===== src/rtl/adder_result_fifo.sv =====
`default_nettype none
// =============================================================================
// Module      : adder_result_fifo
// Description : First-word-fall-through buffer for the pipelined adder output,
//               with sticky overflow status and a saturating drop counter.
//               Optional statistics ports enabled by RESULT_FIFO_STATS_EN.
// Revision    : 1.0 - initial release
// =============================================================================
module adder_result_fifo #(
   parameter int DEPTH     = 8,
   parameter int DATA_W    = 32,
   parameter int AFULL_LVL = 6,
   parameter int DROP_W    = 8
) (
   input  logic                       clk,
   input  logic                       rst_n,
   input  logic                       in_valid,
   input  logic [DATA_W-1:0]          in_result,
   input  logic                       in_carry,
   input  logic                       in_overflow,
   output logic                       out_valid,
   input  logic                       out_ready,
   output logic [DATA_W-1:0]          out_result,
   output logic                       out_carry,
   output logic                       out_overflow,
   output logic [$clog2(DEPTH+1)-1:0] fill_level,
   output logic                       full,
   output logic                       empty,
   output logic                       almost_full,
   output logic                       sticky_ovf,
   output logic [DROP_W-1:0]          drop_count,
   input  logic                       clear_status
`ifdef RESULT_FIFO_STATS_EN
   ,
   output logic [15:0]                pop_count,
   output logic [$clog2(DEPTH+1)-1:0] peak_level
`endif
);

   localparam int PTR_W = (DEPTH > 1) ? $clog2(DEPTH) : 1;
   localparam int CNT_W = $clog2(DEPTH+1);
   localparam logic [CNT_W-1:0] c_DEPTH = CNT_W'(DEPTH);
   localparam logic [CNT_W-1:0] c_AFULL = CNT_W'(AFULL_LVL);

   logic [DATA_W-1:0] r_mem_data  [DEPTH];
   logic              r_mem_carry [DEPTH];
   logic              r_mem_ovf   [DEPTH];

   logic [PTR_W-1:0]  r_wr_ptr;
   logic [PTR_W-1:0]  r_rd_ptr;
   logic [CNT_W-1:0]  r_fill;
   logic [CNT_W-1:0]  w_fill_next;
   logic              r_sticky;
   logic [DROP_W-1:0] r_drop;

   logic w_full;
   logic w_empty;
   logic w_pop;
   logic w_push;
   logic w_drop;

   assign w_full  = (r_fill == c_DEPTH);
   assign w_empty = (r_fill == '0);
   assign w_pop   = !w_empty && out_ready;
   // A full FIFO can still take a beat when the head leaves in the same cycle.
   assign w_push  = in_valid && (!w_full || w_pop);
   assign w_drop  = in_valid && w_full && !w_pop;

   always_comb begin
      w_fill_next = r_fill;
      case ({w_push, w_pop})
         2'b10:   w_fill_next = r_fill + CNT_W'(1);
         2'b01:   w_fill_next = r_fill - CNT_W'(1);
         default: w_fill_next = r_fill;
      endcase
   end

   always_ff @(posedge clk) begin
      if (w_push) begin
         r_mem_data[r_wr_ptr]  <= in_result;
         r_mem_carry[r_wr_ptr] <= in_carry;
         r_mem_ovf[r_wr_ptr]   <= in_overflow;
      end
   end

   always_ff @(posedge clk) begin
      if (!rst_n) begin
         r_wr_ptr <= '0;
         r_rd_ptr <= '0;
         r_fill   <= '0;
      end else begin
         if (w_push) r_wr_ptr <= r_wr_ptr + PTR_W'(1);
         if (w_pop)  r_rd_ptr <= r_rd_ptr + PTR_W'(1);
         r_fill <= w_fill_next;
      end
   end

   // clear_status takes priority over a same-cycle set or increment.
   always_ff @(posedge clk) begin
      if (!rst_n) begin
         r_sticky <= 1'b0;
         r_drop   <= '0;
      end else if (clear_status) begin
         r_sticky <= 1'b0;
         r_drop   <= '0;
      end else begin
         if (w_push && in_overflow) r_sticky <= 1'b1;
         if (w_drop && (r_drop != {DROP_W{1'b1}})) r_drop <= r_drop + DROP_W'(1);
      end
   end

`ifdef RESULT_FIFO_STATS_EN
   logic [15:0]      r_pop_count;
   logic [CNT_W-1:0] r_peak;

   always_ff @(posedge clk) begin
      if (!rst_n) begin
         r_pop_count <= '0;
         r_peak      <= '0;
      end else if (clear_status) begin
         r_pop_count <= '0;
         r_peak      <= w_fill_next;
      end else begin
         if (w_pop) r_pop_count <= r_pop_count + 16'd1;
         if (w_fill_next > r_peak) r_peak <= w_fill_next;
      end
   end

   assign pop_count  = r_pop_count;
   assign peak_level = r_peak;
`endif

   assign out_valid    = !w_empty;
   assign out_result   = w_empty ? '0   : r_mem_data[r_rd_ptr];
   assign out_carry    = w_empty ? 1'b0 : r_mem_carry[r_rd_ptr];
   assign out_overflow = w_empty ? 1'b0 : r_mem_ovf[r_rd_ptr];
   assign fill_level   = r_fill;
   assign full         = w_full;
   assign empty        = w_empty;
   assign almost_full  = (r_fill >= c_AFULL);
   assign sticky_ovf   = r_sticky;
   assign drop_count   = r_drop;

endmodule
`default_nettype wire


===== config.mk =====
export PLATFORM = ihp-sg13g2
export DESIGN_NAME = adder_result_fifo
export DESIGN_NICKNAME = d
export VERILOG_FILES = /design/src/rtl/adder_result_fifo.sv
export SDC_FILE = /design/constraint.sdc
export NUM_CORES = 1
export LEC_CHECK = 0
export BUFFER_PORTS_ARGS = -buffer_cell sg13g2_buf_2
export CORE_ASPECT_RATIO = 1.2
export CORE_MARGIN = 22
export CORE_UTILIZATION = 55
export CTS_BUF_LIST = sg13g2_buf_8 sg13g2_buf_16
export DETAILED_ROUTE_END_ITERATION = 16
export PLACE_DENSITY_LB_ADDON = 0.05
export SYNTH_ARGS = -nofsm -noshare
export SYNTH_HDL_FRONTEND = slang
export SYNTH_SLANG_ARGS = --single-unit

===== constraint.sdc =====
create_clock -name clk -period 1.55 [get_ports clk]
set_input_delay 0.0775 -clock clk [delete_from_list [all_inputs] [get_ports clk]]
set_output_delay 0.0775 -clock clk [all_outputs]
set_load 0.01 [all_outputs]

Word level (Yosys, flattened, before mapping)
Memory sizes are Yosys's and may differ from the RTL's. A register that Yosys moved wholly into a read port is not among the register bits.
Cells that the tools add are included.
Word-level totals
  RAM bits: 272
  word-level logic and storage cells: 44
  bits in read-only memories: 0
  register bits after elaboration: 19
  bits in latches: 0
  output and inout port bits: 51
  memories: 3
Operators by class
  multipliers: 0
  add/subtract/negate cells: 5
  divide/modulo/power cells: 0
  order comparisons: 1
  reductions and logical operators: 13
  bitwise gates (word level): 1
  shift-type cells: 0
  muxes and demuxes: 12
  eq/ne operators: 4
Memory list
  r_mem_data: depth 8, width 32, read ports 1, clocked after memory_dff 1, wr ports 1, line 45  | logic [DATA_W-1:0] r_mem_data [DEPTH];
  r_mem_carry: depth 8, width 1, read ports 1, clocked after memory_dff 1, wr ports 1, line 46  | logic r_mem_carry [DEPTH];
  r_mem_ovf: depth 8, width 1, read ports 1, clocked after memory_dff 1, wr ports 1, line 47  | logic r_mem_ovf [DEPTH];
Operator list (count)
  $mux 32: 1
  $mux 3: 6
  $add 8x1->8 const B: 1
  $ne 8x8->1 const B: 1
  $pmux 4 s2: 1
  $add 3x1->3 const B: 2
  $logic_and 1x1->1: 6
  $add 4x1->4 const B: 1
  $eq 4x4->1 const B: 1
  $ge 4x3->1 const B: 1
  $logic_not 4->1: 1
  $mux 1: 4
  $sub 4x1->4 const B: 1
  $logic_not 1->1: 3
  $eq 2x1->1 const B: 1
  $eq 2x2->1 const B: 1
  $reduce_bool 2->1: 1
  $reduce_or 2->1: 1
  $logic_or 1x1->1: 1
  $not 1->1: 1

Depth between registers and ports, before layout
Gate-level depths: netlist of the first run.
  depth in word-level cells: 7
  depth in mapped cells: 8
  mapped depth without buffers: 5

Worst setup path before layout of the first run
OpenSTA, ideal clock, no wires.
  path kind: reg2reg
  start: register r_fill[2] (netlist: fill_level[2])
  end: memory r_mem_data[2][10]
  library setup time: 0.122 ns
  data required time: 1.428 ns
  path slack: 0.370 ns
  arrival time: 1.058 ns
  stages on the path, launching flop included: 8
  path buffers: 3
  path through: dfrbpq_1 -> buf_8 -> or2_2 -> nor3_2 -> or4_2 -> buf_8 -> buf_8 -> mux2_1
Between the ends
  word-level cells in the longest chain between the ends: 7
  elaborated cells on any way between the ends: 9
  classes of those cells: eq/ne: 1; mux: 2; reduce/logical: 6
Ends and longest elaborated chain
  start: declaration: line 51  | logic [CNT_W-1:0] r_fill;
  start signal: assignment: line 94  | r_fill <= w_fill_next;
  $logic_not 4->1: line 63  | assign w_empty = (r_fill == '0);
  $logic_not 1->1: line 64  | assign w_pop = !w_empty && out_ready;
  $logic_and 1x1->1: line 64
  $logic_or 1x1->1 *: line 66  | assign w_push = in_valid && (!w_full || w_pop);
  $logic_and 1x1->1 *: line 66
  $mux 1 *: line 79  | if (w_push) begin
  $mux 1 (implied by the code) *: line 80  | r_mem_data[r_wr_ptr] <= in_result;
  end: declaration: line 45
Every way passes the cells marked *; elsewhere a longest branch is shown, timed or not.

Final worst setup path of the first run
  start: register r_fill[2] (netlist: fill_level[2])
  end: memory r_mem_data[3][4]
Same word-level chain as after synthesis.

==> results.md, run 1 <==
Routing:
- After the first detailed-routing iteration, the DRC count stood at 294.
- The detailed router put a total of 23200 µm of wire on Metal2.
- Summing over every cut layer, the via total after detailed routing is 8042.
- The highest metal layer carrying signal wires in the routed design is Metal5.
- Dividing the detail-routed wire length by the instance count gives approximately 30 µm.
- The ratio of routed vias to standard cells is 5.70.
- The routed wire length on Metal3 is ~18000 µm.
- The first detailed-routing pass ran for 4 iterations.
- The routed design has between 40000 and 50000 µm of wire.
- The DRC violation count after routing is 0.
- The routed design uses between 300 and 400 µm of Metal4 wire.
- The count of nets left with antenna violations after detail routing is 0.

Yosys:
- A synthesized cell averages 26.5 µm².
- The largest total area in the synthesized netlist belongs to sg13g2_dfrbpq_1.
- Ranked by instance count, the synthesized netlist is headed by sg13g2_dfrbpq_1 (294), sg13g2_mux2_1 (246), sg13g2_mux4_1 (68).
- The area of the mapped netlist is roughly 26000 µm².
- The synthesized design devotes to its leading area cell type 56.4% of total area.
- By area the synthesized netlist is led by sg13g2_dfrbpq_1 (56%), sg13g2_mux2_1 (17%), sg13g2_mux4_1 (10%), sg13g2_buf_8 (2.6%), sg13g2_mux2_2 (2.3%).
- For this run, the number of Yosys warnings is 1.
- The number of cells produced by synthesis is 964.
- The portion of the post-synthesis area used by sequential elements is 56.4%.
- By instance count, the leading cell after synthesis is sg13g2_dfrbpq_1.
- After synthesis, the netlist uses 32 different library cells.
- Synthesis inferred 294 register bits.
- The most frequently used flop master after synthesis is sg13g2_dfrbpq_1.

Critical path:
- STA classifies the critical path startpoint as a flip-flop.
- The critical path goes through or2_2 -> nor3_2 -> nor3_1 -> buf_4 -> buf_2 -> mux2_1.
- The highest-delay cell along the critical path is sg13g2_dfrbpq_1.
- The type of destination of the critical path is a flip-flop.
- The setup slack of the most critical reg-to-reg path is 0.09 ns.
- The largest single stage delay on the critical path is 0.25 ns.
- The data required time at the worst endpoint is 1.73 ns.
- The peak fanout along the critical path is 8.
- The critical path is of the reg -> reg type.
- For the worst setup path, the data arrival time is between 1.5 and 2 ns.

Die:
- The floorplan step defined a die boundary enclosing 67400 µm².
- The width of the die is between 200 and 250 µm.
- The floorplan die height is roughly 280 µm.
- The region available for standard cell placement spans about 46000 µm².
- Across the placement rows, the number of tap cells is 0.
- The starting density of the core is 55.5%.
- 90 I/O pins were placed.
- The count of standard-cell rows is 62.

CTS:
- The clock passes through at most 3 buffers.
- The clock tree from TritonCTS is built.
- The clock transition at the registers of the reported paths is approximately 0.03 ns.
- Counting every sink on the clock net gives 294.
- The total CTS buffers is 46.
- The later-pin clock latency in the skew report is 0.31 ns.
- The clock tree root buffer cell is sg13g2_buf_8.
- The clock tree synthesis step divided the H-tree into 3 levels.

Placement:
- The final estimated routing congestion in global placement is between 0.5 and 0.6.
- After legalization and detailed placement, the total HPWL measured 30600 µm.
- The cell count after placement is 1344.
- During placement, the flow inserted port buffers numbering 89.
- The post-place instance area is between 20000 and 30000 µm².

Timing:
- In the final timing run, aggregate negative setup slack is 0 ns.
- The total count of hold-check failures in the final report is 0.
- Setup repair after global routing left no endpoint under its margin.
- At the pin with the least slew margin, the transition time is 0.307 ns.
- The final setup violation count is 0.
- The max-fanout violation count was 0.
- The maximum clock frequency is 686 MHz.
- The relative slew slack is 87.7%.
- The count of pins over their slew limit is 0.
- The time the final worst path needs with I/O delays and setup is 1.46 ns.
- The share of the clock period used by the worst path after layout is a little over nine tenths.
- The clock skew after layout is 0.00689 ns.

Power and ir drop:
- The design internal power is around 17 mW.
- The worst-case IR drop observed on VDD is 0.0151 V.
- Summed over all cells, the static leakage comes to 1200 nW.
- The relative contribution of sequential cells to total power is 59.1%.
- The analysis attributes to net switching a power of about 3.4 mW.
- The switching share of total power is about 16%.
- The clock network burns between 30% and 40% of the power.
- The fraction of power consumed by combinational cells is roughly 10%.
- The overall power consumption is 20.6 mW.
- Dividing total power by cell area gives a power density of 672 nW/µm².

Layout:
- For this run, the share of the core covered by cells in the final layout is 66.5%.
- After the flow finishes, the layout carries non-filler instances totaling 1410.
- The final instance area is 30600 µm².
- The repair_antennas step left the layout with diodes totalling 0.
- The number of nets in the finished design is between 1000 and 1500.
- The number of filler cells placed in the layout is 2002.
- The layout overhead on the synthesized area is 19.8%.
- The post-route netlist has 17.0% of its cells at a drive strength greater than 1.

Min path:
- In this run the worst hold path is classified as in -> reg.

Status:
- The flow ran to the end, and the final reports show no timing, DRC or antenna violations.

Global route:
- Entering global routing, the biggest net connects 9 pins.
- The number of antenna violations at the first check in global routing came to 0.
- The number of global-route vias before repair is 8967.
- The overall global routing resource usage is 8.27%.
- The first global-routing pass estimated 64300 µm of wire.
- Global routing finished with a remaining overflow of 0.

Job:
- Max-cap violations in this run came to 0.
==> state kept, by name, indices dropped and copies added (netlist names), named ones only <==
name         cells
r_mem_data     256
drop_count       8
r_mem_carry      8
r_mem_ovf        8
fill_level       4
r_rd_ptr         3
r_wr_ptr         3
sticky_ovf       1
==> stage by stage <==
stage	hold slack, ns	setup WS (ns)
2_1_floorplan	0.211	0.370
3_3_place_gp	0.279	0.0798
3_5_place_dp	0.279	0.0172
4_1_cts	0.000493	0.00571
5_1_grt	0.00163	0.00208
6_report	0.0235	0.0917
==> cell families (layout without fill, tap and decap cells) <==
kind of cell | count (synthesis) | in the layout | share of synthesized area, %
muxes | 344 | 344 | 30.0
DFF | 294 | 294 | 56.4
and+or+nand+nor | 143 | 143 | 5.01
buffers and inverters | 121 | 274 | 6.36
AOI/OAI and AO/OA | 58 | 58 | 2.12
xor gates and xnor gates | 3 | 3 | 0.170
other | 1 | 294 | 0.0284
==> critical path, delay by kind of cell (launching register included) <==
kind | cells | cell delay, ns
buffers and inverters | 2 | 0.41
and+or+nand+nor | 3 | 0.47
muxes | 1 | 0.20
DFF | 1 | 0.25
==> layout make-up <==
class / instances / area [µm²] / area share (%)
multi-input combinational: 548 / 9540 / 31.2
sequential: 294 / 14400 / 47.1
clock inverter: 1 / 7.26 / 0.0237
tie: 294 / 2130 / 6.97
clock buffer: 49 / 2030 / 6.62
inverter: 14 / 76.2 / 0.249
timing repair buffer: 210 / 2410 / 7.87
==> what timing repair did <==
action                                 4_1_cts  5_1_grt
setup endpoints to repair                   32       90
gates resized for setup                      2        6
pin swaps                                    1        2
hold buffers                                 9        3
endpoints found under the hold margin       21        4
setup buffers                                3        1
==> final timing paths <==
check | from | endpoint | cells past startpoint
setup reg to reg | fill_level[2]$_SDFFE_PN0P_ | r_mem_data[3][4]$_DFFE_PP_ | 6
hold / removal | in_result[3] | r_mem_data[3][3]$_DFFE_PP_ | 2
hold reg to reg | sticky_ovf$_SDFFE_PP0P_ | sticky_ovf$_SDFFE_PP0P_ | 2
setup / recovery | fill_level[2]$_SDFFE_PN0P_ | r_mem_data[3][4]$_DFFE_PP_ | 6
==> placed cells by master, fill, tap and decap left out, types with 33 or more instances in the layout <==
| master | count |
|---|---|
| sg13g2_mux2_1 | 246 |
| sg13g2_dfrbpq_1 | 291 |
| sg13g2_nand2_1 | 39 |
| sg13g2_buf_16 | 42 |
| sg13g2_tiehi | 294 |
| sg13g2_buf_2 | 105 |
| sg13g2_buf_1 | 51 |
| sg13g2_a21oi_1 | 46 |
| sg13g2_nand2b_1 | 37 |
| sg13g2_mux4_1 | 68 |
| sg13g2_buf_8 | 33 |
==> layer usage <==
layer	track usage, %	vias to the layer above
Metal1	-	4376
Metal5	0	-
Metal2	21.1	3598
Metal4	0	2
Metal3	12.9	66
==> power groups by stage <==
| stage | clock network [mW] | registers [mW] | logic [mW] |
|---|---|---|---|
| 2_1_floorplan | 0 | 12.1 | 1.59 |
| 3_3_place_gp | 0 | 12.2 | 2.02 |
| 3_5_place_dp | 0 | 12.2 | 2.04 |
| 4_1_cts | 6.40 | 12.1 | 2.08 |
| 5_1_grt | 6.66 | 12.2 | 2.27 |
| 6_report | 6.34 | 12.1 | 2.07 |
(Power assumes the default switching activity.)
==> inputs of run 2 (changes only) <==
--- a/config.mk
+++ b/config.mk
@@ -11,7 +11,8 @@
 export CORE_UTILIZATION = 55
 export CTS_BUF_LIST = sg13g2_buf_8 sg13g2_buf_16
 export DETAILED_ROUTE_END_ITERATION = 16
-export PLACE_DENSITY_LB_ADDON = 0.05
+export PLACE_DENSITY = 0.79
+export REMOVE_ABC_BUFFERS = 1
 export SYNTH_ARGS = -nofsm -noshare
 export SYNTH_HDL_FRONTEND = slang
 export SYNTH_SLANG_ARGS = --single-unit
==> run 2 against run 1 <==
Clock power about the same. Power about the same. Register-to-register slack improved by 0.05 ns. Worst hold slack improved by 0.0048 ns. Clock-buffer cell count unchanged. Die area unchanged. Sequential cell count unchanged. First-iteration DRC count increased by 5.4%.
==> results.md, run 2 (synthesis results as in run 1) <==
Status:
- The run finished with clean final reports.

Timing:
- The time the final worst path needs with I/O delays and setup is 1.49 ns (+0.0313 ns).
- Setup repair after global routing could not meet its margin everywhere.
- The count of pins over their slew limit is 0 (unchanged).
- The share of the clock period used by the worst path after layout is 96.1% (+2.0 points).
- The final setup violation count came to 0 (unchanged).
- The worst path setup slack after routing is 0.0604 ns (-0.0313 ns).
- The clock skew after layout was 0.0106 ns (+0.00371 ns).
- The relative slew slack is 85.8% (-1.9 points).
- The final hold slack was 0.0283 ns (+0.00483 ns).
- The aggregate negative setup slack is 0 ns (unchanged).
- The slew of the pin with the lowest slew margin came to 0.355 ns (+0.0474 ns).
- The maximum clock frequency came to 671 MHz (-2.1%).
- The total count of hold-check failures in the final report is 0 (unchanged).
- The max-fanout violation count was 0 (unchanged).

Routing:
- The post-detailed-routing wire length is 41400 µm (-0.51%).
- The wire length per cell after detailed routing was 29.3 µm (-0.58%).
- The ratio of routed vias to standard cells is 5.77 (+1.1%).
- The number of vias in the routed layout is 8137 (+1.2%).
- The count of nets left with antenna violations after detail routing came to 0 (unchanged).
- The initial DRC count is 310 (+5.4%).
- The first-pass iteration count of the detailed router is 4 (unchanged).
- The DRC violation count after routing came to 0 (unchanged).

Power and ir drop:
- The power per unit of standard cell area was 675 nW/µm² (+0.55%).
- The overall power consumption is 20.6 mW (about the same).
- The maximum ir drop on the vdd rail was 0.0111 V (-26%).
- The reported leakage power came to 1210 nW (+0.54%).

Die:
- The count of standard-cell rows came to 62 (unchanged).
- The top-level I/O count is 90 (unchanged).
- The die area was 67400 µm² (unchanged).
- The area inside the core boundary is 46000 µm² (unchanged).
- The floorplan die height came to 280 µm (unchanged).
- The width of the die is 241 µm (unchanged).
- The total number of tap cells is 0 (unchanged).
- The starting density of the core is 55.5% (unchanged).

Layout:
- The final instance area came to 30400 µm² (-0.55%).
- Ranked by flip-flop count, first place goes to r_mem_data.
- The library cells used most frequently in the layout, excluding fill and tap cells, are sg13g2_tiehi (294), sg13g2_dfrbpq_1 (290), sg13g2_mux2_1 (246).
- The count of inserted antenna diode cells is 0 (unchanged).
- The number of filler cells placed in the layout is 2004 (+0.10%).
- The final instance count without filler cells is 1411 (+0.071%).
- From synthesis to final layout, the design area changed by 19.1%.
- The number of flip-flops in the largest register is 256 (unchanged).
- The proportion of layout cells with a drive suffix above 1 is 17.2% (+0.27 points).
- The number of nets in the finished design is 1448 (+0.069%).
- Leaving out fill and tap cells, the most frequent cell in the layout is sg13g2_tiehi.
- The final design utilization is 66.1% (-0.37 points).

Placement:
- The post-placement setup slack is 0.0301 ns (+0.0129 ns).
- The post-place instance area was 28000 µm² (-1.2%).
- The count of port buffers added during placement is 89 (unchanged).
- The cell count after placement was 1337 (-0.52%).
- The final estimated routing congestion in global placement is 0.521 (+1.1%).
- The placed wire-length estimate after detailed placement is 30900 µm (+0.81%).

Global route:
- The pin count of the biggest net entering global routing is 9 (unchanged).
- The total grt overflow was 0 (unchanged).
- The number of antenna violations at the first check in global routing is 0 (unchanged).
- The overall global routing resource usage is 8.18% (-0.095 points).
- The number of global-route vias before repair came to 9084 (+1.3%).
- The wire length of the first global-routing pass was 64400 µm (+0.18%).

CTS:
- The number of buffers on the longest clock path was 3 (unchanged).
- The later-pin clock latency in the skew report is 0.31 ns (about the same).
- TritonCTS built the clock tree.
- The clock tree root buffer cell is sg13g2_buf_8.
- The clock transition at the registers of the reported paths is 0.03 ns (about the same).
- The number of sinks on the clock net is 294 (unchanged).
- The H-tree level count was 3 (unchanged).
- The total CTS buffers was 46 (unchanged).

Critical path:
- The sort of element at the start of the critical path is a flip-flop.
- The type of destination of the critical path is an output port.
- The setup path with the least slack is of type reg -> out.
- The peak fanout along the critical path came to 8 (unchanged).
- The data arrival time of the worst path was 1.41 ns (-0.23 ns).
- The data required time at the worst endpoint came to 1.47 ns (-0.26 ns).

Min path:
- The path class of the tightest hold or removal check is in -> reg.

Job:
- The max-capacitance violation count is 0 (unchanged).
run 2: changes by cell type in the layout (fill, tap and decap cells not counted):
cell / change
sg13g2_and4_2: -1
sg13g2_buf_8: -14
sg13g2_buf_1: -12
sg13g2_buf_2: +18
sg13g2_buf_16: -2
sg13g2_dfrbpq_1: -1
sg13g2_buf_4: +2
sg13g2_and4_1: +1
sg13g2_dlygate4sd3_1: +9
sg13g2_dfrbpq_2: +1
run 2: final timing paths:
kind / start / to / slack [ns] / cells past startpoint
hold / removal: in_result[24] / r_mem_data[7][24]$_DFFE_PP_ / 0.03 / 2
setup reg to reg: fill_level[3]$_SDFFE_PN0P_ / sticky_ovf$_SDFFE_PP0P_ / 0.14 / 7
hold reg to reg: sticky_ovf$_SDFFE_PP0P_ / sticky_ovf$_SDFFE_PP0P_ / 0.29 / 2
setup / recovery: flip-flop / out_result[3] / 0.06 / 6
run 2: layer usage:
metal	wire length, µm	share of wire [%]	GRT usage, %
Metal5	0	0	0
Metal4	751	1.8	0.0460
Metal3	18200	44	13.1
Metal2	22500	54	20.4
run 2: cell type report:
| type | instances | area, µm² | area share (%) |
|---|---|---|---|
| Sequential cell | 294 | 14400 | 47.4 |
| Multi-Input combinational cell | 548 | 9540 | 31.3 |
| Timing Repair Buffer | 211 | 2240 | 7.36 |
| Tie cell | 294 | 2130 | 7.01 |
| Clock buffer | 49 | 2030 | 6.66 |
| Inverter | 14 | 76.2 | 0.250 |
| Clock inverter | 1 | 7.26 | 0.0238 |
run 2: critical path, stage by stage, from the launching register on:
cell and delay, ns:
sg13g2_dfrbpq_1 0.21, sg13g2_buf_2 0.14, sg13g2_buf_2 0.24, sg13g2_mux4_1 0.30
sg13g2_nand2b_1 0.05, sg13g2_a21oi_1 0.08, sg13g2_buf_2 0.10
run 2: where the power goes:
part	internal, mW	switching [mW]	total, mW
clock	4.16	2.17	6.33
sequential	11.7	0.405	12.1
combinational	1.26	0.808	2.07
run 2: what timing repair did:
item                                    in CTS  in global routing
setup buffers                                0                  3
endpoints found under the hold margin       32                 22
endpoints found under the setup margin      19                106
hold buffers                                14                  7
resized for setup                            2                 12
pin swaps                                    1                  1
==> inputs of run 3 (changes only) <==
--- a/config.mk
+++ b/config.mk
@@ -11,7 +11,8 @@
 export CORE_UTILIZATION = 55
 export CTS_BUF_LIST = sg13g2_buf_8 sg13g2_buf_16
 export DETAILED_ROUTE_END_ITERATION = 16
-export PLACE_DENSITY = 0.79
+export MAX_ROUTING_LAYER = Metal4
+export PLACE_DENSITY = 0.73
 export REMOVE_ABC_BUFFERS = 1
 export SYNTH_ARGS = -nofsm -noshare
 export SYNTH_HDL_FRONTEND = slang
==> run 3 against run 2 <==
Die area unchanged. Critical path depth decreased by 1. Register-to-register slack got worse by 0.02 ns. First-iteration DRC count increased by 5.5%. Setup slack improved by 0.055 ns. Utilization decreased by 0.60 points. Global-route usage increased by 3.3 points. Critical endpoint is now r_mem_data[2][30]$_DFFE_PP_. Largest cell class unchanged.
==> results.md, run 3 (synthesis results as in run 1) <==
Global route:
- The wire length of the first global-routing pass is 64700 µm (+0.54%).
- The overall global routing resource usage is 11.4% (+3.3 points).
- The pin count of the biggest net entering global routing is 9 (unchanged).
- The number of antenna violations at the first check in global routing is 0 (unchanged).
- The number of global-route vias before repair is 8952 (-1.5%).
- The total grt overflow is 0 (unchanged).

CTS:
- The total CTS buffers was 46 (unchanged).
- The H-tree level count is 3 (unchanged).
- The number of buffers on the longest clock path is 3 (unchanged).
- The clock transition at the registers of the reported paths is 0.03 ns (about the same).
- The clock tree from TritonCTS is built.
- The clock tree root buffer cell is sg13g2_buf_8.
- The number of sinks on the clock net is 294 (unchanged).
- The later-pin clock latency in the skew report was 0.30 ns (about the same).

Status:
- The run finished with clean final reports.

Critical path:
- The highest cell delay on the worst timing path is 0.26 ns (-0.04 ns).
- The path length in cells of the critical path is 5 (-1).
- The startpoint identified for the worst register-to-register timing path is fill_level[2]$_SDFFE_PN0P_.
- Traced cell by cell, the critical path runs through or2_2 -> nor3_2 -> or4_2 -> buf_1 -> mux2_1.
- The peak fanout along the critical path is 8 (unchanged).
- The worst-case reg-to-reg path depth is 5 (-2).
- The slowest stage of the critical path belongs to the cell sg13g2_or4_2.
- The setup slack of the most critical reg-to-reg path is 0.12 ns (-0.02 ns).
- The critical path buffer and inverter count is 1 (-2).
- The destination of the critical timing path is r_mem_data[2][30]$_DFFE_PP_.
- The launching instance or port of the critical path is fill_level[2]$_SDFFE_PN0P_.
- The data required time at the worst endpoint was 1.74 ns (+0.27 ns).
- The cell class contributing the biggest share of worst-path delay is simple AND/OR/NAND/NOR gates.
- The data arrival time of the worst path is 1.62 ns (+0.21 ns).
- STA classifies the critical path endpoint as a flip-flop.
- The endpoint identified for the worst register-to-register timing path is r_mem_data[2][30]$_DFFE_PP_.
- The sort of element at the start of the critical path is a flip-flop.
- The category of the most critical setup path is reg -> reg.

Layout:
- The sequential standard cell area is 14400 µm² (about the same).
- The library cells used most frequently in the layout, excluding fill and tap cells, are sg13g2_tiehi (294), sg13g2_dfrbpq_1 (292), sg13g2_mux2_1 (246).
- The top register by number of flip-flops is r_mem_data.
- The multi-input gate area in the final layout is 9530 µm² (-0.11%).
- The number of flip-flops in the largest register is 256 (unchanged).
- The count of inserted antenna diode cells is 0 (unchanged).
- From synthesis to final layout, the design area changed by 18.0%.
- The number of nets in the finished design came to 1437 (-0.76%).
- The number of filler cells placed in the layout is 2026 (+1.1%).
- The final design utilization is 65.5% (-0.60 points).
- Leaving out fill and tap cells, the most frequent cell in the layout is sg13g2_tiehi.
- The proportion of layout cells with a drive suffix above 1 is 17.0% (-0.22 points).

Timing:
- The share of the clock period used by the worst path after layout is 92.6% (-3.5 points).
- The aggregate negative setup slack is 0 ns (unchanged).
- The maximum clock frequency is 697 MHz (+3.8%).
- Setup repair after global routing left no endpoint under its margin.
- The relative slew slack came to 89.1% (+3.2 points).
- The final setup violation count is 0 (unchanged).
- The total count of hold-check failures in the final report came to 0 (unchanged).
- The max-fanout violation count is 0 (unchanged).
- The time the final worst path needs with I/O delays and setup is 1.43 ns (-0.0549 ns).
- The clock skew after layout is 0.00711 ns (-0.00350 ns).
- The count of pins over their slew limit came to 0 (unchanged).
- The slew of the pin with the lowest slew margin was 0.274 ns (-0.0805 ns).

Power and ir drop:
- The overall power consumption came to 20.5 mW (-0.23%).
- The design internal power was 17.1 mW (-0.19%).
- The switching power is 3.37 mW (-0.42%).
- The reported leakage power is 1220 nW (+0.87%).
- The power per unit of standard cell area was 680 nW/µm² (+0.69%).
- The relative contribution of sequential cells to total power was 59.2% (about the same).
- The maximum ir drop on the vdd rail is 0.00937 V (-16%).
- The clock group share of total power was 30.9% (about the same).
- The fraction of power consumed by combinational cells is 9.9% (-0.2 points).
- The switching share of total power is 16.4% (-0.033 points).

Die:
- The area inside the core boundary is 46000 µm² (unchanged).
- The total number of tap cells was 0 (unchanged).
- The die area is 67400 µm² (unchanged).
- The width of the die is 241 µm (unchanged).
- The floorplan die height is 280 µm (unchanged).
- The top-level I/O count is 90 (unchanged).
- The starting density of the core was 55.5% (unchanged).
- The count of standard-cell rows is 62 (unchanged).

Placement:
- The count of port buffers added during placement is 89 (unchanged).
- The placed wire-length estimate after detailed placement was 30900 µm (about the same).
- The final estimated routing congestion in global placement came to 0.638 (+22%).

Routing:
- The post-detailed-routing wire length was 41800 µm (+0.84%).
- The first-pass iteration count of the detailed router is 4 (unchanged).
- The wire length per cell after detailed routing is 29.8 µm (+1.6%).
- The highest layer used for signal routing is Metal4.
- The count of nets left with antenna violations after detail routing is 0 (unchanged).
- The number of vias in the routed layout came to 8035 (-1.3%).
- The Metal4 layer wire length in the routed design came to 394 µm (-48%).
- The DRC violation count after routing is 0 (unchanged).
- The routed wire length on Metal3 is 18500 µm (+1.8%).
- The ratio of routed vias to standard cells is 5.74 (-0.48%).
- The initial DRC count was 327 (+5.5%).
- The wire length the detailed router placed on Metal2 was 22900 µm (+1.7%).

Job:
- The max-capacitance violation count was 0 (unchanged).

Min path:
- The min-delay analysis places its worst path in the category in -> reg.
## run 3: cell types whose count changed in the layout (fill, tap and decap cells not counted), sizes merged
cell | previous run | this run
dlygate4sd3 | 21 | 10
## run 3: repair_timing
action | 4_1_cts | 5_1_grt
hold endpoints to repair | 7 | 13
setup buffers | 1 | 1
resized for setup | 1 | 18
hold buffers | 5 | 5
setup endpoints to repair | 21 | 33
## run 3: how the worst min path moves through the flow
stage	startpoint	to	slack (ns)	cells past startpoint
finish	in_result[20]	r_mem_data[2][20]$_DFFE_PP_	0.02	2
global route	in_result[12]	r_mem_data[2][12]$_DFFE_PP_	0.001	2
floorplan	rst_n	flip-flop	0.16	1
CTS	in_result[8]	r_mem_data[2][8]$_DFFE_PP_	0.002	2
global placement	sticky_ovf$_SDFFE_PP0P_	sticky_ovf$_SDFFE_PP0P_	0.28	2
detailed placement	sticky_ovf$_SDFFE_PP0P_	sticky_ovf$_SDFFE_PP0P_	0.29	2
## run 3: area by class of cell
| class | instances | area share [%] |
|---|---|---|
| sequential | 294 | 47.8 |
| multi-input combinational | 548 | 31.6 |
| tie | 294 | 7.08 |
| clock buffer | 49 | 6.72 |
| timing repair buffer | 200 | 6.55 |
| inverter | 14 | 0.253 |
| clock inverter | 1 | 0.0241 |
## run 3: power groups by stage
stage | registers, mW | clock network (mW) | logic, mW
6_report | 12.1 | 6.33 | 2.04
4_1_cts | 12.2 | 6.39 | 2.03
3_5_place_dp | 12.2 | 0 | 2.00
2_1_floorplan | 12.1 | 0 | 1.53
3_3_place_gp | 12.2 | 0 | 1.97
5_1_grt | 12.2 | 6.66 | 2.23
## run 3: routing by layer
layer,GRT usage [%],vias up
Metal5,-,-
Metal1,-,4343
Metal4,0,0
Metal3,13.2,96
Metal2,20.6,3596
## run 3: stage by stage
step	setup slack (ns)	area, µm²	std cells	hold slack [ns]
6_report	0.115	30200	1400	0.0241
3_3_place_gp	0.174	27900	1338	0.284
5_1_grt	0.0117	30200	1400	0.000970
4_1_cts	0.00249	30000	1394	0.00160
2_1_floorplan	-1.70	26100	1150	0.164
3_5_place_dp	0.126	27900	1338	0.287
